<file path="src/rtl/conc_pipe_pkg.sv">
// rtl/conc_pipe_pkg.sv - shared constants and beat type for the conc_pipe datapath
//
// Purpose : default parameter values for conc_pipe and a packed beat type that
//           bundles the five results (a, b, c, d, e) at the default width.
// Ports   : none (package).
package conc_pipe_pkg;

  localparam int CONC_WIDTH     = 32;
  localparam int CONC_ADD_K     = 5;
  localparam int CONC_MUL_K     = 3;
  localparam int CONC_SUB_K     = 1;
  localparam int CONC_DIV_SHIFT = 2;

  typedef struct packed {
    logic [CONC_WIDTH-1:0] a;
    logic [CONC_WIDTH-1:0] b;
    logic [CONC_WIDTH-1:0] c;
    logic [CONC_WIDTH-1:0] d;
    logic [CONC_WIDTH-1:0] e;
  } conc_beat_t;

endpackage

</file>
<file path="src/rtl/conc_pipe_slice.sv">
// rtl/conc_pipe_slice.sv - valid/ready register slice with hold and synchronous flush
//
// Purpose : one pipeline register stage. Loads a new beat only when the
//           downstream side is ready (or the stage is empty); otherwise data
//           and valid hold. flush clears valid on the next edge, data is kept.
// Ports   : clk, rst (async active-low), flush,
//           in_valid / in_ready / in_data   : upstream side,
//           out_valid / out_ready / out_data : downstream side.
//           in_ready is combinational from out_ready (no skid buffer).
module conc_pipe_slice #(
  parameter int WIDTH = 32
) (
  input  logic             clk,
  input  logic             rst,
  input  logic             flush,
  input  logic             in_valid,
  output logic             in_ready,
  input  logic [WIDTH-1:0] in_data,
  output logic             out_valid,
  input  logic             out_ready,
  output logic [WIDTH-1:0] out_data
);

  logic             valid_q, valid_d;
  logic [WIDTH-1:0] data_q,  data_d;

  always_comb begin
    in_ready = !valid_q || out_ready;
    valid_d  = valid_q;
    data_d   = data_q;
    if (in_ready) begin
      valid_d = in_valid;
      // Data only moves with a real beat so outputs stay quiet on bubbles.
      if (in_valid) begin
        data_d = in_data;
      end
    end
    if (flush) begin
      valid_d = 1'b0;
    end
  end

  always_ff @(posedge clk or negedge rst) begin
    if (!rst) begin
      valid_q <= 1'b0;
      data_q  <= '0;
    end else begin
      valid_q <= valid_d;
      data_q  <= data_d;
    end
  end

  assign out_valid = valid_q;
  assign out_data  = data_q;

endmodule

</file>
<file path="src/rtl/conc_pipe.sv">
// rtl/conc_pipe.sv - two-stage pipelined constant arithmetic block with valid/ready
//
// Purpose : per accepted (i, j) computes a = i+ADD_K, b = a*MUL_K, c = a+b,
//           d = i-SUB_K, e = j>>DIV_SHIFT, all unsigned modulo 2^WIDTH.
//           Stage 1 registers a, d, e; stage 2 adds b and c. Latency 2,
//           throughput 1 beat/cycle, synchronous flush of both stages.
// Ports   : clk, rst (async active-low), flush,
//           in_valid / in_ready / i / j        : producer side,
//           out_valid / out_ready / a..e        : consumer side (registered).
module conc_pipe
  import conc_pipe_pkg::*;
#(
  parameter int WIDTH     = CONC_WIDTH,
  parameter int ADD_K     = CONC_ADD_K,
  parameter int MUL_K     = CONC_MUL_K,
  parameter int SUB_K     = CONC_SUB_K,
  parameter int DIV_SHIFT = CONC_DIV_SHIFT
) (
  input  logic             clk,
  input  logic             rst,
  input  logic             flush,
  input  logic             in_valid,
  output logic             in_ready,
  input  logic [WIDTH-1:0] i,
  input  logic [WIDTH-1:0] j,
  output logic             out_valid,
  input  logic             out_ready,
  output logic [WIDTH-1:0] a,
  output logic [WIDTH-1:0] b,
  output logic [WIDTH-1:0] c,
  output logic [WIDTH-1:0] d,
  output logic [WIDTH-1:0] e
);

  typedef struct packed {
    logic [WIDTH-1:0] a;
    logic [WIDTH-1:0] d;
    logic [WIDTH-1:0] e;
  } s1_beat_t;

  typedef struct packed {
    logic [WIDTH-1:0] a;
    logic [WIDTH-1:0] b;
    logic [WIDTH-1:0] c;
    logic [WIDTH-1:0] d;
    logic [WIDTH-1:0] e;
  } s2_beat_t;

  s1_beat_t         s1_din, s1_dout;
  s2_beat_t         s2_din, s2_dout;
  logic             s1_in_valid, s1_rdy, s1_valid;
  logic             s2_rdy;
  logic [WIDTH-1:0] prod;

  // flush blocks acceptance outright so the flushed-cycle input never enters.
  assign s1_in_valid = in_valid && !flush;
  assign in_ready    = s1_rdy && !flush;

  always_comb begin
    s1_din   = '0;
    s1_din.a = i + WIDTH'(ADD_K);
    s1_din.d = i - WIDTH'(SUB_K);
    s1_din.e = j >> DIV_SHIFT;
  end

  conc_pipe_slice #(.WIDTH($bits(s1_beat_t))) u_stage1 (
    .clk       (clk),
    .rst       (rst),
    .flush     (flush),
    .in_valid  (s1_in_valid),
    .in_ready  (s1_rdy),
    .in_data   (s1_din),
    .out_valid (s1_valid),
    .out_ready (s2_rdy),
    .out_data  (s1_dout)
  );

  // The low WIDTH bits of a product depend only on the low WIDTH bits of the
  // operands, so a WIDTH-wide multiply equals the full product truncated.
  assign prod = s1_dout.a * WIDTH'(MUL_K);

  always_comb begin
    s2_din   = '0;
    s2_din.a = s1_dout.a;
    s2_din.b = prod;
    s2_din.c = s1_dout.a + prod;
    s2_din.d = s1_dout.d;
    s2_din.e = s1_dout.e;
  end

  conc_pipe_slice #(.WIDTH($bits(s2_beat_t))) u_stage2 (
    .clk       (clk),
    .rst       (rst),
    .flush     (flush),
    .in_valid  (s1_valid),
    .in_ready  (s2_rdy),
    .in_data   (s2_din),
    .out_valid (out_valid),
    .out_ready (out_ready),
    .out_data  (s2_dout)
  );

  assign a = s2_dout.a;
  assign b = s2_dout.b;
  assign c = s2_dout.c;
  assign d = s2_dout.d;
  assign e = s2_dout.e;

endmodule

</file>
<file path="config.mk">
export PLATFORM = ihp-sg13g2
export DESIGN_NAME = conc_pipe
export DESIGN_NICKNAME = d
export VERILOG_FILES = /design/src/rtl/conc_pipe_pkg.sv /design/src/rtl/conc_pipe_slice.sv /design/src/rtl/conc_pipe.sv
export SDC_FILE = /design/constraint.sdc
export NUM_CORES = 1
export LEC_CHECK = 0
export BUFFER_PORTS_ARGS = -buffer_cell sg13g2_buf_2
export CORE_MARGIN = 25
export CORE_UTILIZATION = 35
export DETAILED_ROUTE_END_ITERATION = 8
export SYNTH_ARGS = -nofsm -noshare
export SYNTH_HDL_FRONTEND = slang
export SYNTH_SLANG_ARGS = --single-unit
</file>
<file path="constraint.sdc">
create_clock -name clk -period 4 [get_ports clk]
set_input_delay 0.4 -clock clk [delete_from_list [all_inputs] [get_ports clk]]
set_output_delay 0.4 -clock clk [all_outputs]
set_load 0.03 [all_outputs]
</file>
Yosys cells after proc, flatten, opt, wreduce, memory -nomap -nowiden
Index checks and enable logic that the tools add are counted.

storage, ports and cells
  word-level logic and storage cells = 23
  output and inout bits = 162
  input bits = 69
  register bits after elaboration = 254

cells by class
  multiply operators = 1
  add/sub/neg operators = 3
  reduce and logical (&&, ||, !) cells = 11
  muxes and demuxes = 4

operators with widths
  kind                     number
  $add A32 B3 Y32 const B  1
  $add A32 B32 Y32         1
  $mul A32 B2 Y32 const B  1
  $sub A32 B1 Y32 const B  1
  $mux W1                  4
  $reduce_and A2 Y1        2
  $reduce_bool A2 Y1       2
  $logic_not A1 Y1         3
  $logic_and A1 B1 Y1      2
  $logic_or A1 B1 Y1       2

Logic depth before layout (Yosys ltp)
Gate-level depths: netlist of the first run.

  word-level depth = 5
  depth in mapped cells = 13
  gate-level depth less buffers = 10

Hierarchy
A second synthesis of the first run with hierarchy kept.

unflattened totals
  cell total of the unflattened synthesis = 987
  area, all modules = 22893.8 um^2

modules (own cells, without submodules)
  module                       cells an instance  times used  sequential area each (um^2)  area an instance (um^2)
  conc_pipe_slice at u_stage2  343                1           7887.2                       11494.2
  conc_pipe_slice at u_stage1  208                1           4751.9                       6912.9
  conc_pipe                    436                1           0.0                          4486.7

Least setup slack after synthesis of the first run
OpenSTA, ideal clock, no wires.

  path type = input-to-reg
  start point = in i[1]
  end point = reg u_stage1.data_q[95] (netlist: u_stage1.out_data[95])
  path buffers = 3
  stages = 13
  library setup time = 0.128 ns
  path slack = 1.625 ns
  arrival = 2.246 ns
  data required time = 3.872 ns
  cells stage by stage = buf_8 a21o_2 nand4_1 nor4_2 nand4_1 buf_4 nor4_2 and4_2 and4_1 buf_8 nand4_1 xor2_1 o21ai_1

between the ends
  word-level cells in the longest chain between the ends = 1

RTL lines
  element               line                   source
  start, declared       conc_pipe.sv:24        input logic [WIDTH-1:0] i,
  $add A32 B3 Y32       conc_pipe.sv:61        s1_din.a = i + WIDTH'(ADD_K);
  end signal, assigned  conc_pipe_slice.sv:49  data_q <= data_d;
  end, declared         conc_pipe_slice.sv:25  logic [WIDTH-1:0] data_q, data_d;

No other way between the ends.
A chain may end at the register's enable or synchronous reset.

Final worst setup path of the first run
  start point = in i[0]
  end point = reg u_stage1.data_q[95] (netlist: u_stage1.out_data[95])

The elaborated chain is that of the path after synthesis.

==> results.md, run 1 <==
* I/O pin total at 231
* Num CTS Buffers at 33
* Area occupied by multi-input gates at 0.00811 sq mm
* Most frequent cell after synthesis: dfrbpq_1
* CP Launch Type: input port
* Hold-fix buffers, CTS at 0
* Routed WL at ~42000 um
* Leakage at ~2.2 uW
* Clock period minus worst slack at 2.58 ns
* Max cap viols at 0
* Critical path data arrival time at 2.76 ns
* Final net count at 1433
* XOR/XNOR share of the synthesized area at 6.64%
* Post-synth design cell area at 0.0201 sq mm
* Routed len/inst at 31.0 um
* Status: finished clean
* Mapped Cells at roughly 1100
* Area Growth Syn to Fin at 16.3%
* Die Wd at 290 um
* Vias in the first global route at 8729
* GRT Total Usage at 6.47%
* Hold crit path type: in -> reg
* Setup TNS at 0 ns
* Largest area contributor in the netlist: dfrbpq_1
* H-tree Lvls at 2
* Mean Syn Cell Area at 18.0 sq um
* DR DRC count at 0
* Clk buf depth at 3
* R2r worst-path depth at 12
* Top post-synthesis cells by count: 219 x dfrbpq_1, 145 x o21ai_1, 141 x nand2_1
* Period utilization at between 60% and 70%
* N_diodes at 0
* Distinct cells, synth at 35
* Least-Margin Pin Slew at 0.386 ns
* Worst setup EP type: register
* Slew Viols, Final at 0
* Filler instances at roughly 3500
* Remaining antenna violation count at 0
* Clock Skew at 0.0113 ns
* Top post-synthesis cells by area: dfrbpq_1 53%, mux2_1 10%, o21ai_1 6.5%
* Rel. slew slack at 84.6%
* R2R Setup Slk at 1.85 ns
* Largest family of logic cells by synthesized area: simple AND/OR/NAND/NOR gates
* Share of layout cells above drive strength 1 at roughly a fifth
* Overall Power at 6960 uW
* Starting Density at 35.3%
* Top FF cell, synth: dfrbpq_1
* Finish-stage setup viols at 0
* Setup Fix Bufs, Post-CTS at 0
* Crit path required time at ~4.2 ns
* Port Buffers at 224
* Die height at 290 um
* Register area at 0.0107 sq mm
* RR Startpoint: u_stage1.out_data[74]
* Worst setup endpoint: u_stage1.out_data[95]
* Final design utilization at 41.1%
* Worst setup path start: i[0]
* Max-fanout violation count at 0
* Die area at 0.0840 sq mm
* CTS clk-pin slew, worst paths at 0.03 ns
* PD cells at a little under 300 mW/mm^2
* Final HPWL DP at between 30000 and 40000 um
* Final hold violations at 0
* CORE AREA at 0.0569 sq mm
* Clock Sinks at 219
* First-pass GRT wire length at 63700 um
* Post-synth top area share at 53.3%
* Critical R2R Capture: u_stage2.out_data[117]
* Peak VDD IR at 4.65 mV
* Mux cell area share after synthesis at 10.0%
* Root Driver: buf_8
* DR vias/cell at 6.08
* Synthesis Warnings at 1
* RSZ-0062 raised after global routing: false
* TritonCTS clock tree: built
* Placer Congestion at 0.531
* Pin count of the biggest net entering global routing at 9
* Placed Area at 0.0220 sq mm
* Total gr overflow at 0
* Minimum hold slack at 0.230 ns
* Via count at 8289
* CP Max Fanout at 7
* Max frequency at 387 MHz
* Kind of critical path: in -> reg
* Final Instance Area at 0.0234 sq mm
* FF+latch count, synth at 219
* First-pass DRT Iterations at 4
* Compound-cell area share of the yosys netlist at 10.8%
* Clock latency on the worst-skew pair at 0.31 ns
* DR iter-0 viols at 371
* Resized Gates After CTS at 0
* Post-synthesis sequential area ratio at between 50% and 60%
* Row cnt at 63
* Initial antenna violation count at 0
* Tapcell count at 0
* Simple-gate share of the synthesized area at 12.8%
==> flip-flops by register name, indices dropped and copies added (netlist names) <==
register            flops
u_stage1.out_data      93
u_stage2.out_valid      1
u_stage2.out_data     124
u_stage1.out_valid      1
==> cell families after synthesis <==
logic type | Yosys count
muxes | 111
DFF | 219
and+or+nand+nor | 302
AOI/OAI and AO/OA | 221
other | 1
buffers and inverters | 170
xor gates and xnor gates | 92
==> area by class of cell <==
class                      count  share of cell area [%]
clock buffer                  34                    6.13
inverter                      35                   0.814
multi-input combinational    726                    34.6
sequential                   219                    45.8
tie                            4                   0.124
timing repair buffer         345                    12.4
==> placed cells by master (no fill, tap or decap), types with 26 or more instances in the layout <==
master    count
a21oi_1      26
buf_1       120
buf_16       29
buf_2       225
dfrbpq_1    219
inv_1        35
mux2_1      111
nand2_1     141
nor2_1       38
o21ai_1     145
xnor2_1      61
xor2_1       31
==> where the power goes <==
group          switching [uW]  total [uW]  internal, uW
registers                 186        3730          3540
clock network             628        1770          1140
logic                     898        1460           564
total                    1710        6960          5250
==> routing by layer <==
metal / global-route usage, % / wire length [um] / part of all wire, % / vias to the layer above
Metal4: 0 / 332 / 0.79 / 0
Metal1: - / - / - / 4407
Metal2: 15.6 / 22500 / 53 / 3813
Metal3: 10.7 / 19500 / 46 / 69
Metal5: 0 / 0 / 0 / -
==> how the worst min path moves through the flow <==
| stage | from | endpoint | slack, ns | cells after the start |
|---|---|---|---|---|
| 2_1_floorplan | u_stage1.out_data[38] | u_stage1.out_data[38] | 0.26 | 2 |
| 3_3_place_gp | u_stage2.out_data[103] | u_stage2.out_data[103] | 0.27 | 2 |
| 3_5_place_dp | u_stage1.out_data[43] | u_stage1.out_data[43] | 0.28 | 2 |
| 4_1_cts | flush | u_stage2.out_valid | 0.20 | 2 |
| 5_1_grt | flush | u_stage2.out_valid | 0.20 | 2 |
| 6_report | flush | u_stage2.out_valid | 0.23 | 2 |
==> critical path, stage by stage <==
cell and delay [ns]:
buf_2 0.10, a21o_2 0.14, nand4_1 0.27, nor4_2 0.32, nand4_1 0.42, nor4_2 0.28, and4_2 0.26, and4_1 0.22
nand4_1 0.15, xor2_1 0.12, o21ai_1 0.08
==> per-stage QoR <==
stage          std cells  setup WS (ns)
2_1_floorplan       1119           1.63
3_3_place_gp        1329           1.16
3_5_place_dp        1329           1.10
4_1_cts             1363           1.42
5_1_grt             1363           1.23
6_report            1363           1.42
(Power assumes the default switching activity.)
==> run 2, diff against run 1 <==
Clock period 4 ns to 2.35 ns, I/O delays scaled along.
==> run 2 against run 1 <==
Compared with the run above:
- worst setup slack lost 1.1 ns
- cell area rose by 0.84%
- clock power up 69%
- non-clock buffer count rose by 17
- total power rose by 70%
- clock skew shrank 0.0047 ns
- worst hold slack worse by 0.16 ns
- combinational power rose by 72%
- sequential power up 70%
- wire length up 0.25%
- register-to-register slack worse by 1.4 ns
- sequential cell count stayed put
==> results.md, run 2 (same netlist as run 1, synthesis figures left out) <==
* Status: finished clean
* Via count at 8368
* Hold crit path type: in -> reg
* Routed WL at between 40000 and 50000 um
* Peak VDD IR at 5.63 mV
* First-pass GRT wire length at 63100 um
* DR vias/cell at between 6 and 7
* DR iter-0 viols at 419
* Final net count at 1450
* RR Startpoint: u_stage1.out_data[69]
* Routed len/inst at 30.7 um
* Hold-fix buffers, CTS at 0
* Die height at 290 um
* Crit path required time at about 2.5 ns
* Worst setup endpoint: u_stage1.out_data[95]
* Setup Fix Bufs, Post-CTS at 0
* R2R Setup Slk at 0.44 ns
* DR DRC count at 0
* Die area at 0.0840 sq mm
* Commonest non-fill, non-tap cell in the layout: buf_2
* Placer Congestion at 0.539
* H-tree Lvls at 2
* Num CTS Buffers at 33
* Remaining antenna violation count at 0
* Critical R2R Capture: u_stage2.out_data[114]
* Max frequency at between 400 and 500 MHz
* R2r worst-path depth at 10
* Clock period minus worst slack at 2.01 ns
* Max reg flops at 124
* GRT Total Usage at 6.42%
* Vias in the first global route at 8765
* Critical path data arrival time at roughly 2.2 ns
* Resized Gates After CTS at 0
* Final hold violations at 0
* Die Wd at slightly below 300 um
* Share of layout cells above drive strength 1 at 20.4%
* Clock latency on the worst-skew pair at approximately 0.30 ns
* CP Launch Type: input port
* Leakage at 2.24 uW
* Worst setup path start: i[0]
* Period utilization at 85.6%
* Initial antenna violation count at 0
* Row cnt at between 60 and 70
* Starting Density at roughly 35%
* Root Driver: buf_8
* First-pass DRT Iterations at 4
* Area Growth Syn to Fin at 17.3%
* Clk buf depth at 3
* Least-Margin Pin Slew at 0.513 ns
* Rel. slew slack at 79.5%
* Worst setup EP type: register
* Slew Viols, Final at 0
* Max-fanout violation count at 0
* Kind of critical path: in -> reg
* Commonest non-fill, non-tap cells in the layout: 235 x buf_2, 219 x dfrbpq_1, 145 x o21ai_1
* Max cap viols at 0
* Clock Sinks at roughly 220
* Tapcell count at 0
* Total gr overflow at 0
* Finish-stage setup viols at 0
* Pin count of the biggest net entering global routing at 9
* PD cells at 502 mW/mm^2
* CP Max Fanout at 7
* N_diodes at 0
* TritonCTS clock tree: built
* Clock Skew at between 0.006 and 0.007 ns
* Port Buffers at 224
* Setup TNS at 0 ns
* Final design utilization at 41.5%
* Final HPWL DP at 34100 um
* I/O pin total at 231
* CORE AREA at between 0.05 and 0.06 sq mm
* CTS clk-pin slew, worst paths at ~0.030 ns
* RSZ-0062 raised after global routing: false
run 2: cell types whose count changed in the layout (fill, tap and decap cells not counted):
cell,before,now
buf_2,225,235
buf_4,0,3
buf_1,120,122
buf_8,5,7
run 2: layout make-up:
type	count	area [sq um]
fillers	3451	33300
flip-flops and latches	219	10700
multi-input cells	726	8110
repair buffers	362	3110
clock buffers	34	1430
inverters	35	191
tie cells	4	29.0
run 2: how the worst min path moves through the flow:
stage / start / end / slack, ns / cells past startpoint
floorplan: u_stage1.out_data[38] / u_stage1.out_data[38] / 0.26 / 2
global placement: u_stage2.out_data[118] / u_stage2.out_data[118] / 0.27 / 2
detailed placement: u_stage2.out_data[107] / u_stage2.out_data[107] / 0.28 / 2
CTS: flush / u_stage1.out_valid / 0.04 / 2
global route: flush / u_stage2.out_valid / 0.03 / 2
finish: flush / u_stage2.out_valid / 0.07 / 2
run 2: layer usage:
layer | up-vias | GRT usage [%] | wire [um]
Metal1 | 4436 | - | -
Metal2 | 3825 | 15.6 | 22600
Metal3 | 107 | 10.5 | 19300
Metal4 | 0 | 0 | 508
Metal5 | - | 0 | 0
run 2: worst max-delay path, stage by stage:
cell,delay [ns]
buf_2,0.10
a21o_2,0.14
nand4_1,0.17
nor4_2,0.22
nand4_1,0.24
nor4_2,0.24
and4_2,0.25
and4_1,0.22
nand4_1,0.15
xor2_1,0.12
o21ai_1,0.08
run 2: power breakdown:
group          internal (uW)  switching [uW]
clock network           1940            1050
registers               6030             319
logic                    971            1530
run 2: stage by stage:
step                      cells  worst slack, ns  area (sq um)  hold slack, ns  power (uW)
after floorplan            1119            0.140         20100           0.262        7970
after global placement     1346           0.0384         22200           0.273        8920
after detailed placement   1346           0.0394         22200           0.275        8950
final                      1380            0.339         23600          0.0679       11900
after global routing       1380            0.194         23600          0.0279       12300
after CTS                  1380            0.371         23600          0.0385       12000
==> run 3, diff against run 2 <==
Settings changed: CORE_ASPECT_RATIO set to 1.75.
==> run 3 against run 2 <==
Compared with the run above:
- worst setup slack got worse by 0.056 ns
- fmax decreased by 2.7%
- worst hold slack improved by 0.044 ns
- clock skew decreased by 0.0022 ns
- core utilization increased by 0.43 points
- count of clock-buffer cells in the layout unchanged
- global-route usage increased by 0.22 points
==> results.md, run 3 (same netlist as run 1, synthesis figures left out) <==
* Status: finished clean
* I/O pin total at 231
* Share of layout cells above drive strength 1 at 20.1%
* Internal at 9110 uW
* CP Launch Type: input port
* Clock latency on the worst-skew pair at around 0.25 ns
* Worst setup EP type: register
* RSZ-0062 raised after global routing: false
* Commonest non-fill, non-tap cells in the layout: 231 x buf_2, 219 x dfrbpq_1, 145 x o21ai_1
* Final net count at 1450
* Max cap viols at 0
* Clk buf depth at 3
* Final HPWL DP at about 35000 um
* Die area at approximately 0.085 sq mm
* Pin count of the biggest net entering global routing at 9
* Hold crit path type: in -> reg
* R2R Setup Slk at 0.42 ns
* Setup Fix Bufs, Post-CTS at 0
* Starting Density at a little over a third
* Leakage at about 2.2 uW
* Metal4 WL at 816 um
* Routed len/inst at between 30 and 40 um
* Switching share of power at 24.3%
* Tapcell count at 0
* Setup TNS at 0 ns
* Die height at 367 um
* Critical path data arrival time at ~2.2 ns
* Worst setup endpoint: u_stage1.out_data[95]
* Peak VDD IR at 8.73 mV
* Slew Viols, Final at 0
* Row cnt at 83
* CTS clk-pin slew, worst paths at roughly 0.020 ns
* P_sw at around 2900 uW
* Crit path required time at about 2.5 ns
* Kind of critical path: in -> reg
* Clock Sinks at 219
* Port Buffers at around 220
* Remaining antenna violation count at 0
* Clock power share at 26.3%
* DR vias/cell at 6.07
* Beginning of the worst hold path: flush
* N_diodes at 0
* Total gr overflow at 0
* Vias in the first global route at 8697
* Metal3 wire len at 19100 um
* Critical R2R Capture: u_stage2.out_data[114]
* Max-fanout violation count at 0
* Least-Margin Pin Slew at ~0.52 ns
* DR iter-0 viols at 506
* H-tree Lvls at 2
* DR DRC count at 0
* GRT Total Usage at 6.64%
* Placer Congestion at 0.535
* RR Startpoint: u_stage1.out_data[69]
* Rel. slew slack at approximately four fifths
* Cell Count, Final, Fillers Out at 1380
* DP Cell Count at 1346
* R2r worst-path depth at 10
* First-pass DRT Iterations at 5
* Max reg flops at 124
* Final hold violations at 0
* DP Worst Slack at 0.0322 ns
* Wl on Metal2 at 23200 um
* Via count at 8373
* Minimum hold slack at 0.112 ns
* Resized Gates After CTS at 0
* Reg power frac at between 50 and 60%
* Period utilization at 88.0%
* CP Max Fanout at 6
* Worst setup path start: i[1]
* CORE AREA at between 0.05 and 0.06 sq mm
* Routed WL at 43100 um
* Initial antenna violation count at 0
* Root Driver: buf_16
* TritonCTS clock tree: built
* Area Growth Syn to Fin at 17.9%
* Clock period minus worst slack at around 2.1 ns
* Comb pwr share at around a fifth
* PD cells at 508 mW/mm^2
* Final setup margin at 0.283 ns
* Die Wd at between 200 and 250 um
* Finish-stage setup viols at 0
* Commonest non-fill, non-tap cell in the layout: buf_2
* Clock Skew at about 0.0044 ns
* Final design utilization at 41.9%
* Num CTS Buffers at 33
* First-pass GRT wire length at 64500 um
* Max frequency at slightly below 500 MHz
* Hold-fix buffers, CTS at 0
-- run 3: how the worst min path moves through the flow --
stage	end	slack (ns)	cells after the start
floorplan	u_stage1.out_data[38]	0.26	2
global placement	u_stage2.out_data[118]	0.27	2
detailed placement	u_stage2.out_data[107]	0.28	2
CTS	u_stage2.out_valid	0.07	2
global route	u_stage2.out_valid	0.06	2
finish	u_stage2.out_valid	0.11	2
-- run 3: layer usage --
| layer | up-vias | share of wire (%) | GRT usage, % |
|---|---|---|---|
| Metal4 | 0 | 1.9 | 0.0154 |
| Metal1 | 4451 | - | - |
| Metal2 | 3792 | 54 | 16.9 |
| Metal5 | - | 0 | 0 |
| Metal3 | 130 | 44 | 10.3 |
-- run 3: metrics by stage --
step	cell area, sq um	total power (uW)
after floorplan	20100	7970
after global placement	22200	8930
after detailed placement	22200	8970
after CTS	23700	12200
after global routing	23700	12500
final	23700	12000
-- run 3: cell type report --
type                            count  area, sq um
Clock buffer                       34         1540
Fill cell                        3439        32900
Inverter                           35          191
Multi-Input combinational cell    726         8110
Sequential cell                   219        10700
Tie cell                            4         29.0
Timing Repair Buffer              362         3120
-- run 3: power groups by stage --
stage          Clock [uW]  Sequential [uW]  Combinational [uW]
3_3_place_gp            0             6390                2540
4_1_cts              3220             6380                2570
5_1_grt              3340             6450                2750
3_5_place_dp            0             6410                2570
6_report             3170             6360                2510
2_1_floorplan           0             6800                1170
-- run 3: critical path, cell delays in order --
cell and delay (ns):
buf_2 0.09, a21o_2 0.14, nand4_1 0.17, nor4_2 0.18, nand4_1 0.27, nor4_2 0.26
and4_2 0.26, and4_1 0.22, nand4_1 0.15, xor2_1 0.12, o21ai_1 0.08
